## src/rtl/clock_scaler_multi.sv

```systemverilog
// Multi-channel programmable clock divider: each channel produces a 50% toggled
// clock or a one-cycle strobe from clock_in, with double-buffered factor reloads.
module clock_scaler_multi #(
    parameter int CHANNELS       = 4,
    parameter int WIDTH          = 30,
    parameter int DEFAULT_FACTOR = 1
) (
    input  logic                      clock_in,
    input  logic                      reset,
    input  logic [CHANNELS-1:0]       run_flag,
    input  logic [CHANNELS-1:0]       mode,
    input  logic [CHANNELS*WIDTH-1:0] scaling_factor,
    input  logic [CHANNELS-1:0]       load,
    input  logic                      sync,
    output logic [CHANNELS-1:0]       clock_out,
    output logic [CHANNELS-1:0]       tick
);

    localparam logic [WIDTH-1:0] DEFAULT_C = WIDTH'(DEFAULT_FACTOR);
    localparam logic [WIDTH-1:0] ONE_C     = WIDTH'(1);
    localparam logic [WIDTH-1:0] ZERO_C    = {WIDTH{1'b0}};

    logic [WIDTH-1:0]    count_r  [CHANNELS];
    logic [WIDTH-1:0]    shadow_r [CHANNELS];
    logic [WIDTH-1:0]    active_r [CHANNELS];
    logic [WIDTH-1:0]    last_s   [CHANNELS];
    logic [CHANNELS-1:0] clock_out_r;
    logic [CHANNELS-1:0] tick_r;
    logic [CHANNELS-1:0] tc_s;

    // Terminal-count detect; an active factor of 0 behaves as 1 so the channel never locks up
    always_comb begin
        tc_s = {CHANNELS{1'b0}};
        for (int i = 0; i < CHANNELS; i++) begin
            last_s[i] = ZERO_C;
            if (active_r[i] == ZERO_C) begin
                last_s[i] = ZERO_C;
            end else begin
                last_s[i] = active_r[i] - ONE_C;
            end
            tc_s[i] = run_flag[i] & (count_r[i] == last_s[i]);
        end
    end

    // Per-channel counter, factor buffering and output state, in idle > sync > TC > count priority
    always_ff @(posedge clock_in or posedge reset) begin
        if (reset) begin
            for (int i = 0; i < CHANNELS; i++) begin
                count_r[i]  <= ZERO_C;
                shadow_r[i] <= DEFAULT_C;
                active_r[i] <= DEFAULT_C;
            end
            clock_out_r <= {CHANNELS{1'b0}};
            tick_r      <= {CHANNELS{1'b0}};
        end else begin
            for (int i = 0; i < CHANNELS; i++) begin
                if (load[i]) begin
                    shadow_r[i] <= scaling_factor[i*WIDTH +: WIDTH];
                end
                if (!run_flag[i]) begin
                    count_r[i]     <= ZERO_C;
                    clock_out_r[i] <= 1'b0;
                    tick_r[i]      <= 1'b0;
                    active_r[i]    <= shadow_r[i];
                end else if (sync) begin
                    count_r[i]     <= ZERO_C;
                    clock_out_r[i] <= 1'b0;
                    tick_r[i]      <= 1'b0;
                end else if (tc_s[i]) begin
                    // active takes the pre-edge shadow, so a load on this edge waits one period
                    count_r[i]     <= ZERO_C;
                    tick_r[i]      <= 1'b1;
                    active_r[i]    <= shadow_r[i];
                    clock_out_r[i] <= mode[i] ? 1'b1 : ~clock_out_r[i];
                end else begin
                    count_r[i]     <= count_r[i] + ONE_C;
                    tick_r[i]      <= 1'b0;
                    clock_out_r[i] <= mode[i] ? 1'b0 : clock_out_r[i];
                end
            end
        end
    end

    assign clock_out = clock_out_r;
    assign tick      = tick_r;

endmodule
```

## config.mk

```make
export PLATFORM = ihp-sg13g2
export DESIGN_NAME = clock_scaler_multi
export DESIGN_NICKNAME = d
export VERILOG_FILES = /design/src/rtl/clock_scaler_multi.sv
export SDC_FILE = /design/constraint.sdc
export NUM_CORES = 1
export LEC_CHECK = 0
export BUFFER_PORTS_ARGS = -buffer_cell sg13g2_buf_2
export CAP_MARGIN = 15
export CORE_ASPECT_RATIO = 1.25
export CORE_MARGIN = 22
export CORE_UTILIZATION = 56
export CTS_CLUSTER_SIZE = 5
export DETAILED_ROUTE_END_ITERATION = 16
export GPL_TIMING_DRIVEN = 0
export HOLD_SLACK_MARGIN = 0.03
export PLACE_DENSITY = 0.82
export SLEW_MARGIN = 10
export SYNTH_ARGS = -nofsm -noshare
export SYNTH_HDL_FRONTEND = slang
export SYNTH_SLANG_ARGS = --single-unit
```

## constraint.sdc

```tcl
create_clock -name clock_in -period 7.51 [get_ports clock_in]
set_input_delay 1.502 -clock clock_in [delete_from_list [all_inputs] [get_ports clock_in]]
set_output_delay 1.502 -clock clock_in [all_outputs]
set_load 0.01 [all_outputs]
```

## ihp-sg13g2_excerpts/config.mk

```make
# Excerpt of ihp-sg13g2/config.mk
# The design's config.mk overrides what is set with ?=.
export DONT_USE_CELLS += \
sg13g2_lgcp_1 \
sg13g2_sighold \
sg13g2_slgcp_1 \
sg13g2_dfrbp_2
export CORE_MARGIN ?= 17.5
export PLACE_DENSITY ?= 0.65
export MIN_ROUTING_LAYER    ?= Metal2
export MAX_ROUTING_LAYER    ?= Metal5
```

## ihp-sg13g2_excerpts/tech.lef

```lef
# Excerpt of ihp-sg13g2/lef/sg13g2_tech.lef
LAYER Metal1
  TYPE ROUTING ;
  DIRECTION HORIZONTAL ;
  PITCH 0.42 ;
  WIDTH 0.16 ;
END Metal1
LAYER Metal2
  TYPE ROUTING ;
  DIRECTION VERTICAL ;
  PITCH 0.48 ;
  WIDTH 0.20 ;
END Metal2
LAYER Metal3
  TYPE ROUTING ;
  DIRECTION HORIZONTAL ;
  PITCH 0.42 ;
  WIDTH 0.20 ;
END Metal3
LAYER Metal4
  TYPE ROUTING ;
  DIRECTION VERTICAL ;
  PITCH 0.48 ;
  WIDTH 0.20 ;
END Metal4
LAYER Metal5
  TYPE ROUTING ;
  DIRECTION HORIZONTAL ;
  PITCH 0.42 ;
  WIDTH 0.20 ;
END Metal5
# Excerpt of ihp-sg13g2/lef/sg13g2_stdcell.lef
SITE CoreSite
  CLASS CORE ;
  SIZE 0.48 BY 3.78 ;
END CoreSite
```

## ihp-sg13g2_excerpts/setRC.tcl

```tcl
# Excerpt of ihp-sg13g2/setRC.tcl
# kohm/um and pF/um, for estimates until the routed wires are extracted.
set_layer_rc -layer Metal2 -resistance 2.53519E-03 -capacitance 1.69121E-04
set_layer_rc -layer Metal3 -resistance 1.54329E-03 -capacitance 1.82832E-04
set_layer_rc -layer Metal4 -resistance 6.31424E-04 -capacitance 1.66454E-04
set_layer_rc -layer Metal5 -resistance 6.84051E-04 -capacitance 8.57431E-05
set_wire_rc -signal -resistance 2.07259E-03 -capacitance 1.73072E-04
set_wire_rc -clock -resistance 2.48603E-03 -capacitance 1.44812E-04
```

## ihp-sg13g2_excerpts/cells.lib

```liberty
/* Excerpt of the cell library that the flow read, with its values unchanged. Cells: for some kinds
   of gate, the type with the most total area after synthesis of the first run. Some cells of the
   worst setup path after synthesis of the first run are included. Some of that path's arcs have
   their delay table, in full. Everything else is left out. */
/* ihp-sg13g2/lib/sg13g2_stdcell_typ_1p20V_25C.lib */
library (sg13g2_stdcell_typ_1p20V_25C) {
  delay_model : table_lookup;
  capacitive_load_unit (1,pf);
  leakage_power_unit : "1pW";
  time_unit : "1ns";
  voltage_unit : "1V";
  nom_temperature : 25;
  nom_voltage : 1.2;
  operating_conditions (sg13g2_stdcell_typ_1p20V_25C) {
    process : 1;
    temperature : 25;
    voltage : 1.2;
  }
  lu_table_template (TIMING_DELAY_7x7ds1) {
    variable_1 : input_net_transition;
    variable_2 : total_output_net_capacitance;
  }
  cell (sg13g2_buf_1) {
    area : 7.2576;
    cell_leakage_power : 110.317;
    pin (X) {
      direction : "output";
      function : "A";
      max_capacitance : 0.3;
    }
    pin (A) {
      direction : "input";
      capacitance : 0.00226339;
    }
  }
  cell (sg13g2_buf_2) {
    area : 9.072;
    pin (X) {
      direction : "output";
      function : "A";
      max_capacitance : 0.6;
      timing () {
        related_pin : "A";
        timing_sense : positive_unate;
        timing_type : combinational;
        cell_fall (TIMING_DELAY_7x7ds1) {
          index_1 ("0.0186, 0.0966, 0.174, 0.3294, 0.6408, 1.263, 2.5074");
          index_2 ("0.001, 0.0468, 0.078, 0.1296, 0.216, 0.36, 0.6");
          values ( \
            "0.0610477, 0.122568, 0.157706, 0.215185, 0.311077, 0.470558, 0.736255", \
            "0.0973287, 0.160149, 0.195372, 0.252816, 0.348678, 0.508213, 0.773823", \
            "0.121182, 0.185907, 0.221283, 0.278717, 0.374545, 0.533945, 0.799671", \
            "0.154834, 0.224317, 0.259635, 0.317004, 0.4127, 0.572011, 0.837483", \
            "0.200369, 0.278554, 0.314848, 0.371552, 0.466412, 0.625818, 0.890958", \
            "0.25536, 0.348347, 0.386094, 0.442896, 0.537948, 0.696205, 0.961124", \
            "0.323575, 0.436744, 0.478766, 0.539276, 0.635419, 0.794093, 1.05872" \
          );
        }
      }
    }
    pin (A) {
      direction : "input";
      capacitance : 0.00261926;
    }
  }
  cell (sg13g2_dfrbpq_1) {
    area : 48.9888;
    cell_leakage_power : 510.516;
    pin (Q) {
      direction : "output";
      function : "IQ";
      max_capacitance : 0.3;
    }
    pin (CLK) {
      direction : "input";
      capacitance : 0.00276968;
    }
    pin (D) {
      direction : "input";
      capacitance : 0.00141962;
    }
    pin (RESET_B) {
      direction : "input";
      capacitance : 0.00508666;
    }
    ff (IQ,IQN) {
      clear : "RESET_B'";
      clocked_on : "CLK";
      next_state : "D";
    }
  }
  cell (sg13g2_mux2_1) {
    area : 18.144;
    cell_leakage_power : 246.339;
    pin (X) {
      direction : "output";
      function : "(!S*A0)+(S*A1)";
      max_capacitance : 0.3;
    }
    pin (A0) {
      direction : "input";
      capacitance : 0.00278055;
    }
    pin (A1) {
      direction : "input";
      capacitance : 0.00288461;
    }
    pin (S) {
      direction : "input";
      capacitance : 0.00505031;
    }
  }
  cell (sg13g2_nand4_1) {
    area : 10.8864;
    pin (Y) {
      direction : "output";
      function : "!(A*B*C*D)";
      max_capacitance : 0.3;
      timing () {
        related_pin : "D";
        timing_sense : negative_unate;
        timing_type : combinational;
        cell_fall (TIMING_DELAY_7x7ds1) {
          index_1 ("0.0186, 0.0966, 0.174, 0.3294, 0.6408, 1.263, 2.5074");
          index_2 ("0.001, 0.0234, 0.039, 0.0648, 0.108, 0.18, 0.3");
          values ( \
            "0.0829563, 0.26089, 0.383439, 0.585524, 0.924268, 1.4886, 2.429", \
            "0.108794, 0.289985, 0.412895, 0.615797, 0.954387, 1.51909, 2.45905", \
            "0.1265, 0.313436, 0.436884, 0.639755, 0.978807, 1.54337, 2.48389", \
            "0.15249, 0.354015, 0.480567, 0.684932, 1.02435, 1.58912, 2.53059", \
            "0.187634, 0.422377, 0.557601, 0.77073, 1.11463, 1.68012, 2.62139", \
            "0.228723, 0.531543, 0.685669, 0.918641, 1.28188, 1.86062, 2.80524", \
            "0.284925, 0.693449, 0.885356, 1.15815, 1.56272, 2.18255, 3.1595" \
          );
        }
      }
    }
    pin (A) {
      direction : "input";
      capacitance : 0.00287103;
    }
    pin (B) {
      direction : "input";
      capacitance : 0.00301034;
    }
    pin (C) {
      direction : "input";
      capacitance : 0.00302907;
    }
    pin (D) {
      direction : "input";
      capacitance : 0.00299934;
    }
  }
  cell (sg13g2_nor2_1) {
    area : 7.2576;
    cell_leakage_power : 82.9235;
    pin (Y) {
      direction : "output";
      function : "!(A+B)";
      max_capacitance : 0.3;
    }
    pin (A) {
      direction : "input";
      capacitance : 0.00304068;
    }
    pin (B) {
      direction : "input";
      capacitance : 0.00291906;
    }
  }
  cell (sg13g2_nor4_1) {
    area : 10.8864;
    pin (Y) {
      direction : "output";
      function : "!(A+B+C+D)";
      max_capacitance : 0.3;
      timing () {
        related_pin : "C";
        timing_sense : negative_unate;
        timing_type : combinational;
        cell_rise (TIMING_DELAY_7x7ds1) {
          index_1 ("0.0186, 0.0966, 0.174, 0.3294, 0.6408, 1.263, 2.5074");
          index_2 ("0.001, 0.0234, 0.039, 0.0648, 0.108, 0.18, 0.3");
          values ( \
            "0.0976314, 0.364548, 0.54786, 0.850522, 1.35733, 2.20188, 3.60953", \
            "0.121566, 0.390387, 0.574334, 0.877756, 1.38513, 2.22972, 3.63807", \
            "0.138547, 0.414868, 0.598958, 0.902999, 1.41077, 2.25563, 3.66303", \
            "0.163263, 0.464243, 0.65016, 0.954189, 1.46602, 2.3075, 3.71508", \
            "0.196513, 0.553397, 0.750414, 1.06015, 1.56927, 2.41505, 3.82401", \
            "0.248166, 0.692321, 0.918785, 1.25439, 1.78005, 2.62844, 4.03674", \
            "0.331906, 0.897811, 1.17703, 1.5711, 2.1554, 3.04668, 4.46944" \
          );
        }
      }
    }
    pin (A) {
      direction : "input";
      capacitance : 0.00298675;
    }
    pin (B) {
      direction : "input";
      capacitance : 0.003003;
    }
    pin (C) {
      direction : "input";
      capacitance : 0.00297233;
    }
    pin (D) {
      direction : "input";
      capacitance : 0.00283259;
    }
  }
  cell (sg13g2_xnor2_1) {
    area : 14.5152;
    cell_leakage_power : 194.767;
    pin (Y) {
      direction : "output";
      function : "!(A^B)";
      max_capacitance : 0.3;
    }
    pin (A) {
      direction : "input";
      capacitance : 0.00562179;
    }
    pin (B) {
      direction : "input";
      capacitance : 0.00508831;
    }
  }
}
```

# ---- Yosys cells after proc, flatten, opt, wreduce, memory -nomap -nowiden
# Cells that the tools add are included.
dict set report totals {
  word_cells 117
  out_inout_bits 8
  input_bits 135
  ff_bits 368
}
dict set report op_classes {
  reduce_logical 8
  n_eq_ne 16
  n_mux 60
  bitwise_logic 8
  n_addsub 8
}
# operator n
set ops {}
lappend ops {{two-way mux 30 bit} 28}
lappend ops {{adder 30 x 1 -> 30 bit (second input constant)} 4}
lappend ops {{equality test 30 bit} 4}
lappend ops {{zero test 30 bit} 4}
lappend ops {{subtractor 30 x 1 -> 30 bit (second input constant)} 4}
lappend ops {{two-way mux 1 bit} 32}
lappend ops {{!= test 4 x 1 -> 1 bit (second input constant)} 4}
lappend ops {{!= test 2 x 1 -> 1 bit (second input constant)} 4}
lappend ops {{!= test 2 bit (second input constant)} 4}
lappend ops {{AND reduction 2 bit} 4}
lappend ops {{AND 1 bit} 4}
lappend ops {{NOT 1 bit} 4}

# ---- Logic depth before layout (Yosys ltp)
# Gate-level depths: netlist of the first run.
dict set report depth {
  word_depth 7
  ltp_mapped 17
  depth_no_buf 10
}

# ---- Worst setup path before layout of the first run
# No wires, ideal clock.
dict set report synth_path {
  path_type {input port to flip-flop}
  from {in run_flag[1]}
  to {reg active_r[72] in the netlist's numbering}
  t_required_ps 7388
  setup_time_ps 122
  setup_slack_ps 4425
  cell_stages 12
  path_buffers 3
  arrival_time_ps 2962
  cell_sequence {nand4_1 > a221oi_1 > nand4_1 > or4_1 > nor4_1 > nand4_1 > or4_1 > buf_2 > o21ai_1 > buf_4 > buf_8 > mux2_1}
}
dict set report synth_between {
  elab_chain_cells 3
  elab_cells_between_ends 5
  classes_between {2 x eq/ne; 1 x mux; 1 x bitwise; 1 x reduce/logical}
}
# element line_no
set synth_lines {}
lappend synth_lines {{start: declaration} 10} ;# input logic [CHANNELS-1:0] run_flag,
lappend synth_lines {{AND 1 bit} 41} ;# tc_s[i] = run_flag[i] & (count_r[i] == last_s[i]);
lappend synth_lines {{!= test 2 x 1 -> 1 bit (no line)} n/a}
lappend synth_lines {{AND reduction 2 bit (no line)} n/a}
lappend synth_lines {{end signal: indexed assignment} 64} ;# active_r[i] <= shadow_r[i];
lappend synth_lines {{end signal: indexed assignment} 73} ;# active_r[i] <= shadow_r[i];
lappend synth_lines {{end: declaration} 25} ;# logic [WIDTH-1:0] active_r [CHANNELS];
# Several ways; a longest one is shown, not always the timed one.
# A chain may end at the register's enable or synchronous reset.

# ---- Final worst setup path of the first run
dict set report layout_path {
  from {in run_flag[1]}
  to {reg active_r[86] in the netlist's numbering}
}
# The elaborated chain is that of the path after synthesis.

# ---- Cells and area after synthesis of the first run, for the excerpt's cell types
# cell_type n area_um2
set synth_cells_by_type {}
lappend synth_cells_by_type {dfrbpq_1 368 18027.9}
lappend synth_cells_by_type {mux2_1 272 4935.2}
lappend synth_cells_by_type {xnor2_1 132 1916.0}
lappend synth_cells_by_type {nor2_1 228 1654.7}
lappend synth_cells_by_type {buf_1 176 1277.3}
lappend synth_cells_by_type {nor4_1 74 805.6}
lappend synth_cells_by_type {nand4_1 69 751.2}
lappend synth_cells_by_type {buf_2 77 698.5}
lappend synth_cells_by_type {{other types (32)} 1009 11529.5}
lappend synth_cells_by_type {total 2405 41595.9}

# ---- Slew, load and delay along the worst setup path after synthesis of the first run
# No wires, ideal clock.
dict set report synth_launch {
  path_type {input port to flip-flop}
  port_arrival_ns 1.5020
}
# cell_type pins edges in_slew_ns fanout output_load_pF arc_delay_ns t_out_ns
set synth_arcs {}
lappend synth_arcs {nand4_1 {A to Y} {rise to fall} 0.0000 1 0.0028 0.0650 1.5670}
lappend synth_arcs {a221oi_1 {C1 to Y} {fall to rise} 0.0724 1 0.0031 0.0965 1.6635}
lappend synth_arcs {nand4_1 {D to Y} {rise to fall} 0.1111 1 0.0025 0.1240 1.7875}
lappend synth_arcs {or4_1 {B to X} {fall to fall} 0.0734 1 0.0030 0.2076 1.9950}
lappend synth_arcs {nor4_1 {C to Y} {fall to rise} 0.0420 2 0.0058 0.1622 2.1572}
lappend synth_arcs {nand4_1 {A to Y} {rise to fall} 0.1600 1 0.0023 0.1097 2.2669}
lappend synth_arcs {or4_1 {D to X} {fall to fall} 0.0861 1 0.0026 0.1692 2.4362}
lappend synth_arcs {buf_2 {A to X} {fall to fall} 0.0410 3 0.0089 0.0822 2.5183}
lappend synth_arcs {o21ai_1 {A2 to Y} {fall to rise} 0.0279 1 0.0039 0.0822 2.6006}
lappend synth_arcs {buf_4 {A to X} {rise to rise} 0.0805 3 0.0261 0.1247 2.7253}
lappend synth_arcs {buf_8 {A to X} {rise to rise} 0.0451 10 0.0510 0.0884 2.8137}
lappend synth_arcs {mux2_1 {S to X} {rise to fall} 0.0396 1 0.0014 0.1488 2.9625}
dict set report synth_path_end {
  arrival_time_ns 2.9625
  t_required_ns 7.3878
  setup_slack_ns 4.4253
}

==> summary.txt, run 1 <==
CELLS AND AREA
--------------------------------------------------------------------------------------------------------
P&R area growth vs syn                                                                             16.1%
Diode count                                                                                            0
Net count of the finished layout                                                                    2911
Number of fill cells                                                                                3319
Cell area after layout                                                                      0.0483 sq mm
Fraction of layout instances using a drive strength above 1                                        16.6%

WORST SETUP PATH
--------------------------------------------------------------------------------------------------------
Kind of end point of the critical path                                                          register
Kind of start point of the critical path                                                       input pin
CP most frequent cell                                                                            nand4_1
Buffers plus inverters on the worst setup path                                                         5
Longest individual stage delay on the worst path                                                 0.32 ns
Category of the most critical setup path                                                       in -> reg
CP max stage cell                                                                                 nor4_1
Crit path required time                                                                          7.70 ns
Maximum fanout along the worst path                                                                    8
Family with the most delay on the worst path                                                simple AND/OR/NAND/NOR gates
Worst Path Arrival                                                                               3.84 ns
CP Cell Sequence                                                                            buf_2, nand4_1, a221oi_1, nand4_1, or4_1, nor4_1, nand4_1, or4_1, buf_2, o21ai_1, buf_4, buf_8, buf_1, mux2_1

PLACED DESIGN
--------------------------------------------------------------------------------------------------------
Weighted congestion reported at the end of routability-driven placement                            0.526
Count of input and output buffers                                                                    138
Post-detailed-placement cell area                                                           0.0439 sq mm
Detailed placement HPWL                                                                         63800 um

TIMING
--------------------------------------------------------------------------------------------------------
Count of final max-slew check failures                                                                 0
RSZ-0062 raised after global routing                                                               false
Pins over their fanout limit                                                                           1
Normalized max-slew margin                                                                         80.7%
Post-Route Skew                                                                                0.0136 ns
Max Freq                                                                                         274 MHz
Post-route minimum period                                                                        3.65 ns
Final setup vio count                                                                                  0
Transition time at the pin with the least slew margin                                           0.484 ns
Post-Route Setup TNS                                                                                0 ns
Tcrit/Tclk final                                                                                   48.6%
Number of hold violations in the final report                                                          0

GRT
--------------------------------------------------------------------------------------------------------
Total routing resource utilization after global routing                                            10.9%
Congestion Overflow GR                                                                                 0
Pin count of the biggest net entering global routing                                                  17
Vias in the first global route                                                                     18300
Antenna violations before repair                                                                       0
Wire length of the first global-routing pass                                                   130000 um

CLOCK NETWORK
--------------------------------------------------------------------------------------------------------
Clock tree from TritonCTS                                                                           done
Insertion delay to the later sink of the worst-skew pair                                         0.32 ns
Root buffer cell                                                                                  buf_16
Total CTS buffers                                                                                     91
Count of buffers added by post-CTS timing repair for setup                                             0
Post-CTS clock slew at the launch and capture registers of the worst setup and hold paths        0.02 ns
Count of hold-fix buffers inserted at cts                                                              0
Deepest clock path buffer count                                                                        3
TritonCTS Sinks                                                                                      368
# resized after CTS                                                                                    0
H-Tree Level Count                                                                                     4

LOGIC SYNTHESIS
--------------------------------------------------------------------------------------------------------
Post-Synthesis Cell Area                                                                    0.0416 sq mm
Flop and latch count out of synthesis                                                                368
Gate Count Post-Synth                                                                               2405
Sequential element share of the synthesized area                                                   43.3%
Syn nets                                                                                            2540
Number of warnings reported in the yosys synthesis log                                                 1
Count of unique library cells instantiated by Yosys                                                   40
Avg Inst Size Synth                                                                           17.3 sq um

DRT
--------------------------------------------------------------------------------------------------------
Routed wire length on Metal4                                                                     7380 um
Uppermost metal layer occupied by signal nets                                                     Metal5
Via count of the routed design                                                                     19000
Metal2 WL                                                                                       44800 um
Initial DRT Pass Iterations                                                                            5
Detail-routed via count per cell                                                                    6.85
Sum of Metal3 wire segment lengths after detailed routing                                       31600 um
Overall routed net length                                                                       83900 um
Post-detailed-route wirelength per cell                                                          30.2 um
Residual DRC                                                                                           0
Initial DRC count                                                                                   1495
Post-detailed-route count of antenna-violating nets                                                    0

POWER AND IR DROP
--------------------------------------------------------------------------------------------------------
Leakage power summed over all cells                                                              1990 nW
Peak supply drop                                                                                 2.60 mV
P per Cell Area                                                                              127 mW/mm^2

DIE
--------------------------------------------------------------------------------------------------------
Core Region                                                                                 0.0736 sq mm
Area of the die                                                                              0.100 sq mm
Placement Rows                                                                                        80
Count of pins on the block boundary                                                                  143
Effective utilization at floorplan                                                                 56.5%
# Taps                                                                                                 0
Die boundary height                                                                               349 um
Chip Width                                                                                        288 um

RUN
--------------------------------------------------------------------------------------------------------
Maximum Capacitance Violations                                                                         0

RUN STATUS
--------------------------------------------------------------------------------------------------------
Run status                                                                                  complete, but fails checks
Failing checks                                                                              fanout limit

HOLD PATH
--------------------------------------------------------------------------------------------------------
Kind of path behind the tightest hold check                                                   reg -> reg

-- per-layer routing --
layer / GRT usage (%) / vias up
Metal5: 0 / -
Metal4: 0.883 / 23
Metal3: 14.6 / 1072
Metal2: 29.7 / 8681
Metal1: - / 9270
-- metrics by stage --
stage	std cells	power, mW	hold WS (ns)	util, %	setup WS (ns)
6_report	2781	6.14	0.301	65.6	3.86
5_1_grt	2781	6.29	0.285	65.6	3.82
4_1_cts	2780	6.15	0.291	65.6	3.93
3_5_place_dp	2682	3.54	0.305	59.6	3.60
3_3_place_gp	2543	3.53	0.295	58.2	1.47
2_1_floorplan	2405	3.39	0.275	-	2.68
-- synth_stat cells --
library cell / number / area [sq um]
buf_16: 10 / 454
buf_2: 77 / 699
nand4_1: 69 / 751
or3_2: 2 / 29.0
or3_1: 12 / 152
nor2_1: 228 / 1650
and4_1: 29 / 421
xor2_1: 75 / 1090
a21oi_1: 65 / 590
nor3_1: 66 / 599
nor2b_1: 36 / 327
buf_1: 176 / 1280
or2_1: 21 / 191
nor2_2: 4 / 43.5
dfrbpq_1: 368 / 18000
inv_1: 73 / 397
nor4_2: 20 / 435
a221oi_1: 21 / 305
xnor2_1: 132 / 1920
mux2_1: 272 / 4940
and2_1: 38 / 345
nand2b_2: 1 / 14.5
nand2_1: 99 / 719
inv_2: 1 / 7.26
nand2b_1: 36 / 327
nor4_1: 74 / 806
nor2b_2: 1 / 12.7
a22oi_1: 27 / 293
and3_1: 14 / 178
buf_8: 46 / 1090
nand3_1: 88 / 798
a21o_2: 1 / 14.5
nor3_2: 16 / 261
buf_4: 40 / 581
o21ai_1: 86 / 780
nand3b_1: 26 / 330
a21o_1: 14 / 178
nand2_2: 5 / 54.4
or4_1: 35 / 508
and3_2: 1 / 12.7
-- state kept, by name (all words and copies together) (netlist names) --
| name | flops |
|---|---|
| active_r | 120 |
| clock_out | 4 |
| count_r | 120 |
| shadow_r | 120 |
| tick | 4 |
-- power breakdown --
part           switching [mW]  internal (mW)  total [mW]
Sequential             0.0544           2.81        2.87
Clock                   0.724           1.87        2.59
Combinational           0.338          0.333       0.672
Total                    1.12           5.02        6.14
-- cell families (layout without fill, tap and decap cells) --
kind of cell | count (synthesis) | after routing | share of synthesized area [%]
simple gates | 921 | 921 | 21.6
buf+inv | 423 | 799 | 10.8
flops | 368 | 368 | 43.3
mux | 272 | 272 | 11.9
compound gates | 214 | 214 | 5.19
xor+xnor | 207 | 207 | 7.22
-- placed cells by master, fill, tap and decap left out, types with 26 or more instances in the layout --
master,n
a21oi_1,65
a22oi_1,27
and2_1,38
and4_1,29
buf_1,316
buf_16,107
buf_2,215
buf_4,40
buf_8,46
dfrbpq_1,368
inv_1,72
mux2_1,272
nand2_1,99
nand2b_1,36
nand3_1,88
nand3b_1,26
nand4_1,69
nor2_1,228
nor2b_1,36
nor3_1,66
nor4_1,74
o21ai_1,86
or4_1,35
xnor2_1,132
xor2_1,75
-- worst paths after layout --
path,startpoint,depth (start not counted),to,slack (ns)
max,run_flag[1],14,active_r[86],3.86
min,shadow_r[63],1,active_r[63],0.30
max reg2reg,active_r[68],20,active_r[86],4.20
min reg2reg,shadow_r[63],1,active_r[63],0.30
max in group asynchronous,reset,8,active_r[15],4.59
min in group asynchronous,reset,4,tick[0],1.82
-- cell type report --
cell class,count,area [sq um],share of cell area (%)
Buffer,349,4100,8.48
Sequential cell,368,18000,37.3
Multi-Input combinational cell,1614,19100,39.5
Clock inverter,1,7.26,0.0150
Clock buffer,97,4400,9.11
Inverter,74,406,0.842
Timing Repair Buffer,278,2270,4.70
(Power assumes the default switching activity.)
==> run 2, diff against run 1 <==
==> constraint.sdc (replaced) <==
create_clock -name clock_in -period 3 [get_ports clock_in]
set_input_delay 0.6 -clock clock_in [delete_from_list [all_inputs] [get_ports clock_in]]
set_output_delay 0.6 -clock clock_in [all_outputs]
set_load 0.01 [all_outputs]
==> run 2 against run 1 <==
  * The run still ends with fanout limit unresolved
  * Cell area increased by 0.94%
  * Die area unchanged
  * Core utilization up 0.62 points
  * Via count grew 0.40%
  * Largest cell class unchanged
  * Largest power group unchanged
==> summary.txt, run 2 (synthesis results as in run 1) <==
RUN STATUS
--------------------------------------------------------------------------------------------------------
Run status                                                                                  complete, but fails checks
Failing checks                                                                              fanout limit

CELLS AND AREA
--------------------------------------------------------------------------------------------------------
Diode count                                                                                            0   unchanged
Most used cells in the layout excluding fill and tap cells                                  dfrbpq_1, buf_1, mux2_1, buf_2, nor2_1
Cell area after layout                                                                      0.0487 sq mm   +0.94%
Utilization after layout                                                                           66.2%   +0.62 points
Net count of the finished layout                                                                    2945   +1.2%
Fraction of layout instances using a drive strength above 1                                        17.8%   +1.2 points
Most common library cell in the layout ignoring fill and taps                                   dfrbpq_1
Number of fill cells                                                                                3260   -1.8%
Largest registers in the final layout                                                       active_r: 120 flops, count_r: 120 flops, shadow_r: 120 flops
P&R area growth vs syn                                                                             17.1%

DRT
--------------------------------------------------------------------------------------------------------
Post-detailed-route count of antenna-violating nets                                                    0   unchanged
Initial DRT Pass Iterations                                                                            5   unchanged
Overall routed net length                                                                       84800 um   +0.98%
Detail-routed via count per cell                                                                    6.79   -0.81%
Initial DRC count                                                                                   1407   -5.9%
Residual DRC                                                                                           0   unchanged
Post-detailed-route wirelength per cell                                                          30.1 um   -0.24%
Via count of the routed design                                                                     19100   +0.40%

PLACED DESIGN
--------------------------------------------------------------------------------------------------------
Count of input and output buffers                                                                    138   unchanged
Setup Slack @ Placement                                                                        -0.215 ns   -3.82 ns
Weighted congestion reported at the end of routability-driven placement                            0.525   -0.21%
Post-detailed-placement cell area                                                           0.0439 sq mm   about the same
Detailed placement HPWL                                                                         63800 um   about the same

HOLD PATH
--------------------------------------------------------------------------------------------------------
Kind of path behind the tightest hold check                                                   reg -> reg
Min-Delay Path Depth                                                                                   2   +1
Hold path endpoint                                                                          shadow_r[60]
Hold wc startpoint                                                                          shadow_r[60]

TIMING
--------------------------------------------------------------------------------------------------------
Final setup vio count                                                                                  0   unchanged
Post-Route Skew                                                                               0.00895 ns   -0.00469 ns
Normalized max-slew margin                                                                         82.6%   +1.9 points
Tcrit/Tclk final                                                                                   96.9%
Post-Route Setup TNS                                                                                0 ns   unchanged
Min setup slack post-route                                                                     0.0942 ns   -3.76 ns
Count of final max-slew check failures                                                                 0   unchanged
Pins over their fanout limit                                                                           1   unchanged
Max Freq                                                                                         344 MHz
Transition time at the pin with the least slew margin                                           0.436 ns   -0.0477 ns
Post-route minimum period                                                                        2.91 ns
Number of hold violations in the final report                                                          0   unchanged

WORST SETUP PATH
--------------------------------------------------------------------------------------------------------
Kind of start point of the critical path                                                        register
Maximum fanout along the worst path                                                                    8   unchanged
Reg2reg path depth                                                                                    18   -10%
Worst Path Arrival                                                                               3.10 ns   -0.74 ns
Crit path required time                                                                          3.20 ns   -4.50 ns
R2R Path Start                                                                              active_r[73]
Category of the most critical setup path                                                      reg -> reg
Minimum setup slack among reg-to-reg paths                                                       0.09 ns   -4.11 ns
Kind of end point of the critical path                                                          register
Worst reg2reg path endpoint                                                                 active_r[75]

POWER AND IR DROP
--------------------------------------------------------------------------------------------------------
P per Cell Area                                                                              316 mW/mm^2   +150%
Leakage power summed over all cells                                                              1970 nW   -0.91%
Peak supply drop                                                                                 6.37 mV   +140%

DIE
--------------------------------------------------------------------------------------------------------
Die boundary height                                                                               349 um   unchanged
Effective utilization at floorplan                                                                 56.5%   unchanged
Chip Width                                                                                        288 um   unchanged
# Taps                                                                                                 0   unchanged
Count of pins on the block boundary                                                                  143   unchanged
Core Region                                                                                 0.0736 sq mm   unchanged
Area of the die                                                                              0.100 sq mm   unchanged
Placement Rows                                                                                        80   unchanged

GRT
--------------------------------------------------------------------------------------------------------
Vias in the first global route                                                                     18500   +1.2%
Pin count of the biggest net entering global routing                                                  17   unchanged
Total routing resource utilization after global routing                                            10.8%   -0.070 points
Congestion Overflow GR                                                                                 0   unchanged
Antenna violations before repair                                                                       0   unchanged
Wire length of the first global-routing pass                                                   130000 um   about the same

CLOCK NETWORK
--------------------------------------------------------------------------------------------------------
Post-CTS clock slew at the launch and capture registers of the worst setup and hold paths        0.02 ns   about the same
Root buffer cell                                                                                  buf_16
Clock tree from TritonCTS                                                                           done
TritonCTS Sinks                                                                                      368   unchanged
Total CTS buffers                                                                                     91   unchanged
H-Tree Level Count                                                                                     4   unchanged
Insertion delay to the later sink of the worst-skew pair                                         0.32 ns   about the same
Deepest clock path buffer count                                                                        3   unchanged

RUN
--------------------------------------------------------------------------------------------------------
Maximum Capacitance Violations                                                                         0   unchanged

run 2: metrics by stage:
stage	hold slack, ns	cells	total power [mW]
after floorplan	0.275	2405	8.44
after global placement	0.295	2543	8.77
after detailed placement	0.305	2683	8.86
after CTS	0.306	2795	15.4
after global routing	0.322	2815	15.8
final	0.303	2815	15.4
run 2: cell type report:
class / count / area, sq um / share of cell area (%)
Buffer: 349 / 4100 / 8.41
Clock buffer: 97 / 4400 / 9.03
Clock inverter: 1 / 7.26 / 0.0149
Inverter: 74 / 410 / 0.842
Multi-Input combinational cell: 1614 / 19200 / 39.3
Sequential cell: 368 / 18000 / 37.0
Timing Repair Buffer: 312 / 2630 / 5.39
run 2: worst max-delay path by stage:
stage                 startpoint      endpoint  depth (start not counted)
finish              active_r[73]  active_r[75]                         18
global route        active_r[75]  active_r[63]                         18
CTS                 active_r[35]  active_r[33]                         18
detailed placement  active_r[36]  active_r[32]                         18
global placement           reset  active_r[23]                          2
floorplan           active_r[64]  active_r[72]                         16
run 2: layer usage:
layer   up-vias  routed length (um)  track usage (%)  share of wire [%]
Metal5        -                 102                0               0.12
Metal4       27                7450            0.939                8.8
Metal3     1048               31900             14.6                 38
Metal1     9316                   -                -                  -
Metal2     8731               45300             29.4                 53
run 2: power breakdown:
part / total (mW) / internal (mW) / switching, mW
clock: 6.49 / 4.68 / 1.81
sequential: 7.18 / 7.05 / 0.137
combinational: 1.71 / 0.850 / 0.857
run 2: timing repair:
action | 4_1_cts | 5_1_grt
hold buffers | 0 | 0
pin swaps | 7 | 17
hold endpoints to repair | 0 | 0
gates resized for setup | 12 | 37
setup buffers | 14 | 19
setup endpoints to repair | 89 | 145
run 2: critical path: stages, from the launching register on:
cell and delay, ns:
dfrbpq_1 0.17, buf_2 0.09, buf_4 0.11, nor3_2 0.12
and3_1 0.15, buf_1 0.11, nand4_1 0.18, buf_2 0.15
nor4_2 0.19, mux2_1 0.20, mux2_1 0.13, or4_1 0.23
or4_1 0.20, buf_2 0.10, o21ai_1 0.10, buf_4 0.15
buf_8 0.08, buf_2 0.14, mux2_1 0.18
==> run 3, diff against run 2 <==
--- a/config.mk
+++ b/config.mk
@@ -9,12 +9,12 @@
 export CAP_MARGIN = 15
 export CORE_ASPECT_RATIO = 1.25
 export CORE_MARGIN = 22
-export CORE_UTILIZATION = 56
+export CORE_UTILIZATION = 40
 export CTS_CLUSTER_SIZE = 5
 export DETAILED_ROUTE_END_ITERATION = 16
 export GPL_TIMING_DRIVEN = 0
 export HOLD_SLACK_MARGIN = 0.03
-export PLACE_DENSITY = 0.82
+export PLACE_DENSITY = 0.62
 export SLEW_MARGIN = 10
 export SYNTH_ARGS = -nofsm -noshare
 export SYNTH_HDL_FRONTEND = slang
==> run 3 against run 2 <==
  * The flow still finishes with violations (fanout limit)
  * Combinational power about the same
  * Wire length grew 0.14%
  * Fmax increased by 1.8%
  * Via count is 4.9% lower
  * First-iteration DRC count decreased by 28%
  * Hold slack worse by 0.00067 ns
  * Critical path type unchanged
  * Sequential share of layout area grew 0.081 points
  * Largest power group unchanged
  * Clock-buffer cell count did not move
  * Highest routed layer unchanged
  * Core utilization decreased by 19 points
  * Worst setup slack better by 0.051 ns
==> summary.txt, run 3 (synthesis results as in run 1) <==
CLOCK NETWORK
--------------------------------------------------------------------------------------------------------
TritonCTS Sinks                                                                                      368   unchanged
Deepest clock path buffer count                                                                        3   unchanged
Clock tree from TritonCTS                                                                           done
Post-CTS clock slew at the launch and capture registers of the worst setup and hold paths        0.02 ns   about the same
Total CTS buffers                                                                                     91   unchanged
Insertion delay to the later sink of the worst-skew pair                                         0.33 ns   about the same
Root buffer cell                                                                                  buf_16
H-Tree Level Count                                                                                     4   unchanged
Count of hold-fix buffers inserted at cts                                                              0   unchanged

DRT
--------------------------------------------------------------------------------------------------------
Via count of the routed design                                                                     18200   -4.9%
Post-detailed-route wirelength per cell                                                          30.3 um   +0.53%
Routed wire length on Metal4                                                                     4490 um   -40%
Metal2 WL                                                                                       44500 um   -1.8%
Residual DRC                                                                                           0   unchanged
Overall routed net length                                                                       84900 um   +0.14%
Detail-routed via count per cell                                                                    6.49   -4.5%
Initial DRC count                                                                                   1007   -28%
Uppermost metal layer occupied by signal nets                                                     Metal5
Post-detailed-route count of antenna-violating nets                                                    0   unchanged
Initial DRT Pass Iterations                                                                            5   unchanged
Sum of Metal3 wire segment lengths after detailed routing                                       35900 um   +13%

TIMING
--------------------------------------------------------------------------------------------------------
Post-route minimum period                                                                        2.85 ns   -0.0510 ns
Number of hold violations in the final report                                                          0   unchanged
Min setup slack post-route                                                                      0.145 ns   +0.0510 ns
Final setup vio count                                                                                  0   unchanged
Normalized max-slew margin                                                                         82.1%   -0.47 points
RSZ-0062 raised after global routing                                                               false
Transition time at the pin with the least slew margin                                           0.448 ns   +0.0117 ns
Post-Route Skew                                                                               0.00844 ns   -0.000517 ns
Worst hold-check slack                                                                          0.303 ns   -0.000667 ns
Pins over their fanout limit                                                                           1   unchanged
Tcrit/Tclk final                                                                                   95.2%   -1.7 points
Max Freq                                                                                         350 MHz   +1.8%
Count of final max-slew check failures                                                                 0   unchanged

PLACED DESIGN
--------------------------------------------------------------------------------------------------------
Setup Slack @ Placement                                                                        -0.268 ns   -0.0525 ns
Count of input and output buffers                                                                    138   unchanged
Weighted congestion reported at the end of routability-driven placement                            0.513   -2.2%
Detailed placement HPWL                                                                         66900 um   +4.8%

HOLD PATH
--------------------------------------------------------------------------------------------------------
Min-Delay Path Depth                                                                                   2   unchanged
Kind of path behind the tightest hold check                                                   reg -> reg

WORST SETUP PATH
--------------------------------------------------------------------------------------------------------
Maximum fanout along the worst path                                                                    8   unchanged
Worst Path Arrival                                                                               3.06 ns   -0.04 ns
Crit path required time                                                                          3.20 ns   about the same
Kind of start point of the critical path                                                        register
Minimum setup slack among reg-to-reg paths                                                       0.15 ns   +0.05 ns
Category of the most critical setup path                                                      reg -> reg
Reg2reg path depth                                                                                    18   unchanged
Kind of end point of the critical path                                                          register

RUN STATUS
--------------------------------------------------------------------------------------------------------
Run status                                                                                  complete, but fails checks
Failing checks                                                                              fanout limit

DIE
--------------------------------------------------------------------------------------------------------
Placement Rows                                                                                        95   +19%
Effective utilization at floorplan                                                                 40.2%   -16 points
Die boundary height                                                                               405 um   +16%
Area of the die                                                                              0.134 sq mm   +34%
Core Region                                                                                  0.103 sq mm   +41%
Chip Width                                                                                        332 um   +16%
# Taps                                                                                                 0   unchanged
Count of pins on the block boundary                                                                  143   unchanged

GRT
--------------------------------------------------------------------------------------------------------
Total routing resource utilization after global routing                                            8.16%   -2.7 points
Vias in the first global route                                                                     18300   -0.93%
Congestion Overflow GR                                                                                 0   unchanged
Wire length of the first global-routing pass                                                   130000 um   about the same
Pin count of the biggest net entering global routing                                                  17   unchanged
Antenna violations before repair                                                                       0   unchanged

RUN
--------------------------------------------------------------------------------------------------------
Maximum Capacitance Violations                                                                         0   unchanged

CELLS AND AREA
--------------------------------------------------------------------------------------------------------
Diode count                                                                                            0   unchanged
Fraction of layout instances using a drive strength above 1                                        17.8%   about the same
Largest registers in the final layout                                                       active_r: 120 flops, count_r: 120 flops, shadow_r: 120 flops
P&R area growth vs syn                                                                             16.9%
Most used cells in the layout excluding fill and tap cells                                  dfrbpq_1, buf_1, mux2_1, buf_2, nor2_1
Area of all sequential standard cells                                                       0.0180 sq mm   unchanged
Number of fill cells                                                                                5865   +80%
Most common library cell in the layout ignoring fill and taps                                   dfrbpq_1
Net count of the finished layout                                                                    2934   -0.37%
Multi-input combinational cell area                                                         0.0192 sq mm   unchanged

POWER AND IR DROP
--------------------------------------------------------------------------------------------------------
Leakage power summed over all cells                                                              3790 nW   +92%
P per Cell Area                                                                              316 mW/mm^2   +0.17%
Peak supply drop                                                                                 6.53 mV   +2.4%

run 3: changes by cell type in the layout (fill, tap and decap cells not counted), sizes merged:
cell / change
buf: -11
run 3: metrics by stage:
stage / instances / util, % / setup TNS [ns] / total power, mW / area, sq um
3_5_place_dp: 2688 / 42.5 / -12.04 / 8.87 / 43900
6_report: 2804 / 47.0 / 0 / 15.4 / 48600
2_1_floorplan: 2405 / - / 0 / 8.44 / 41600
3_3_place_gp: 2543 / 41.4 / -59.71 / 8.81 / 42900
4_1_cts: 2789 / 46.8 / 0 / 15.4 / 48400
5_1_grt: 2804 / 47.0 / 0 / 15.8 / 48600
run 3: path summary, 6_finish.rpt:
path | startpoint | end
max | active_r[73] | active_r[76]
min | shadow_r[0] | shadow_r[0]
max reg2reg | active_r[73] | active_r[76]
min reg2reg | shadow_r[0] | shadow_r[0]
max in group asynchronous | reset | shadow_r[66]
min in group asynchronous | reset | shadow_r[118]
run 3: layout make-up:
cell class	count	share of cell area (%)
Clock inverter	1	0.0149
Timing Repair Buffer	301	5.19
Clock buffer	97	9.05
Buffer	349	8.42
Inverter	74	0.843
Sequential cell	368	37.1
Multi-Input combinational cell	1614	39.4
run 3: routing by layer:
metal   vias up  global-route usage [%]
Metal5        -                       0
Metal4        4                   0.453
Metal3      584                    12.4
Metal2     8290                    20.7
Metal1     9315                       -
run 3: critical path: stages, from the launching register on:
cell	delay, ns
dfrbpq_1	0.16
buf_2	0.07
buf_1	0.15
nor3_2	0.16
and3_1	0.16
buf_1	0.11
nand4_1	0.12
buf_2	0.11
nor4_2	0.18
mux2_1	0.20
mux2_1	0.13
or4_1	0.23
or4_1	0.19
buf_2	0.09
o21ai_1	0.10
buf_4	0.16
buf_8	0.08
buf_2	0.14
mux2_1	0.19
run 3: power breakdown:
group | total [mW] | internal, mW | switching [mW]
Clock | 6.52 | 4.68 | 1.84
Sequential | 7.17 | 7.05 | 0.128
Combinational | 1.68 | 0.844 | 0.835
run 3: timing repair:
item                                    in CTS  in global routing
resized for setup                           12                 30
pin swaps                                    4                 16
setup buffers                                3                 15
endpoints found under the setup margin      94                177
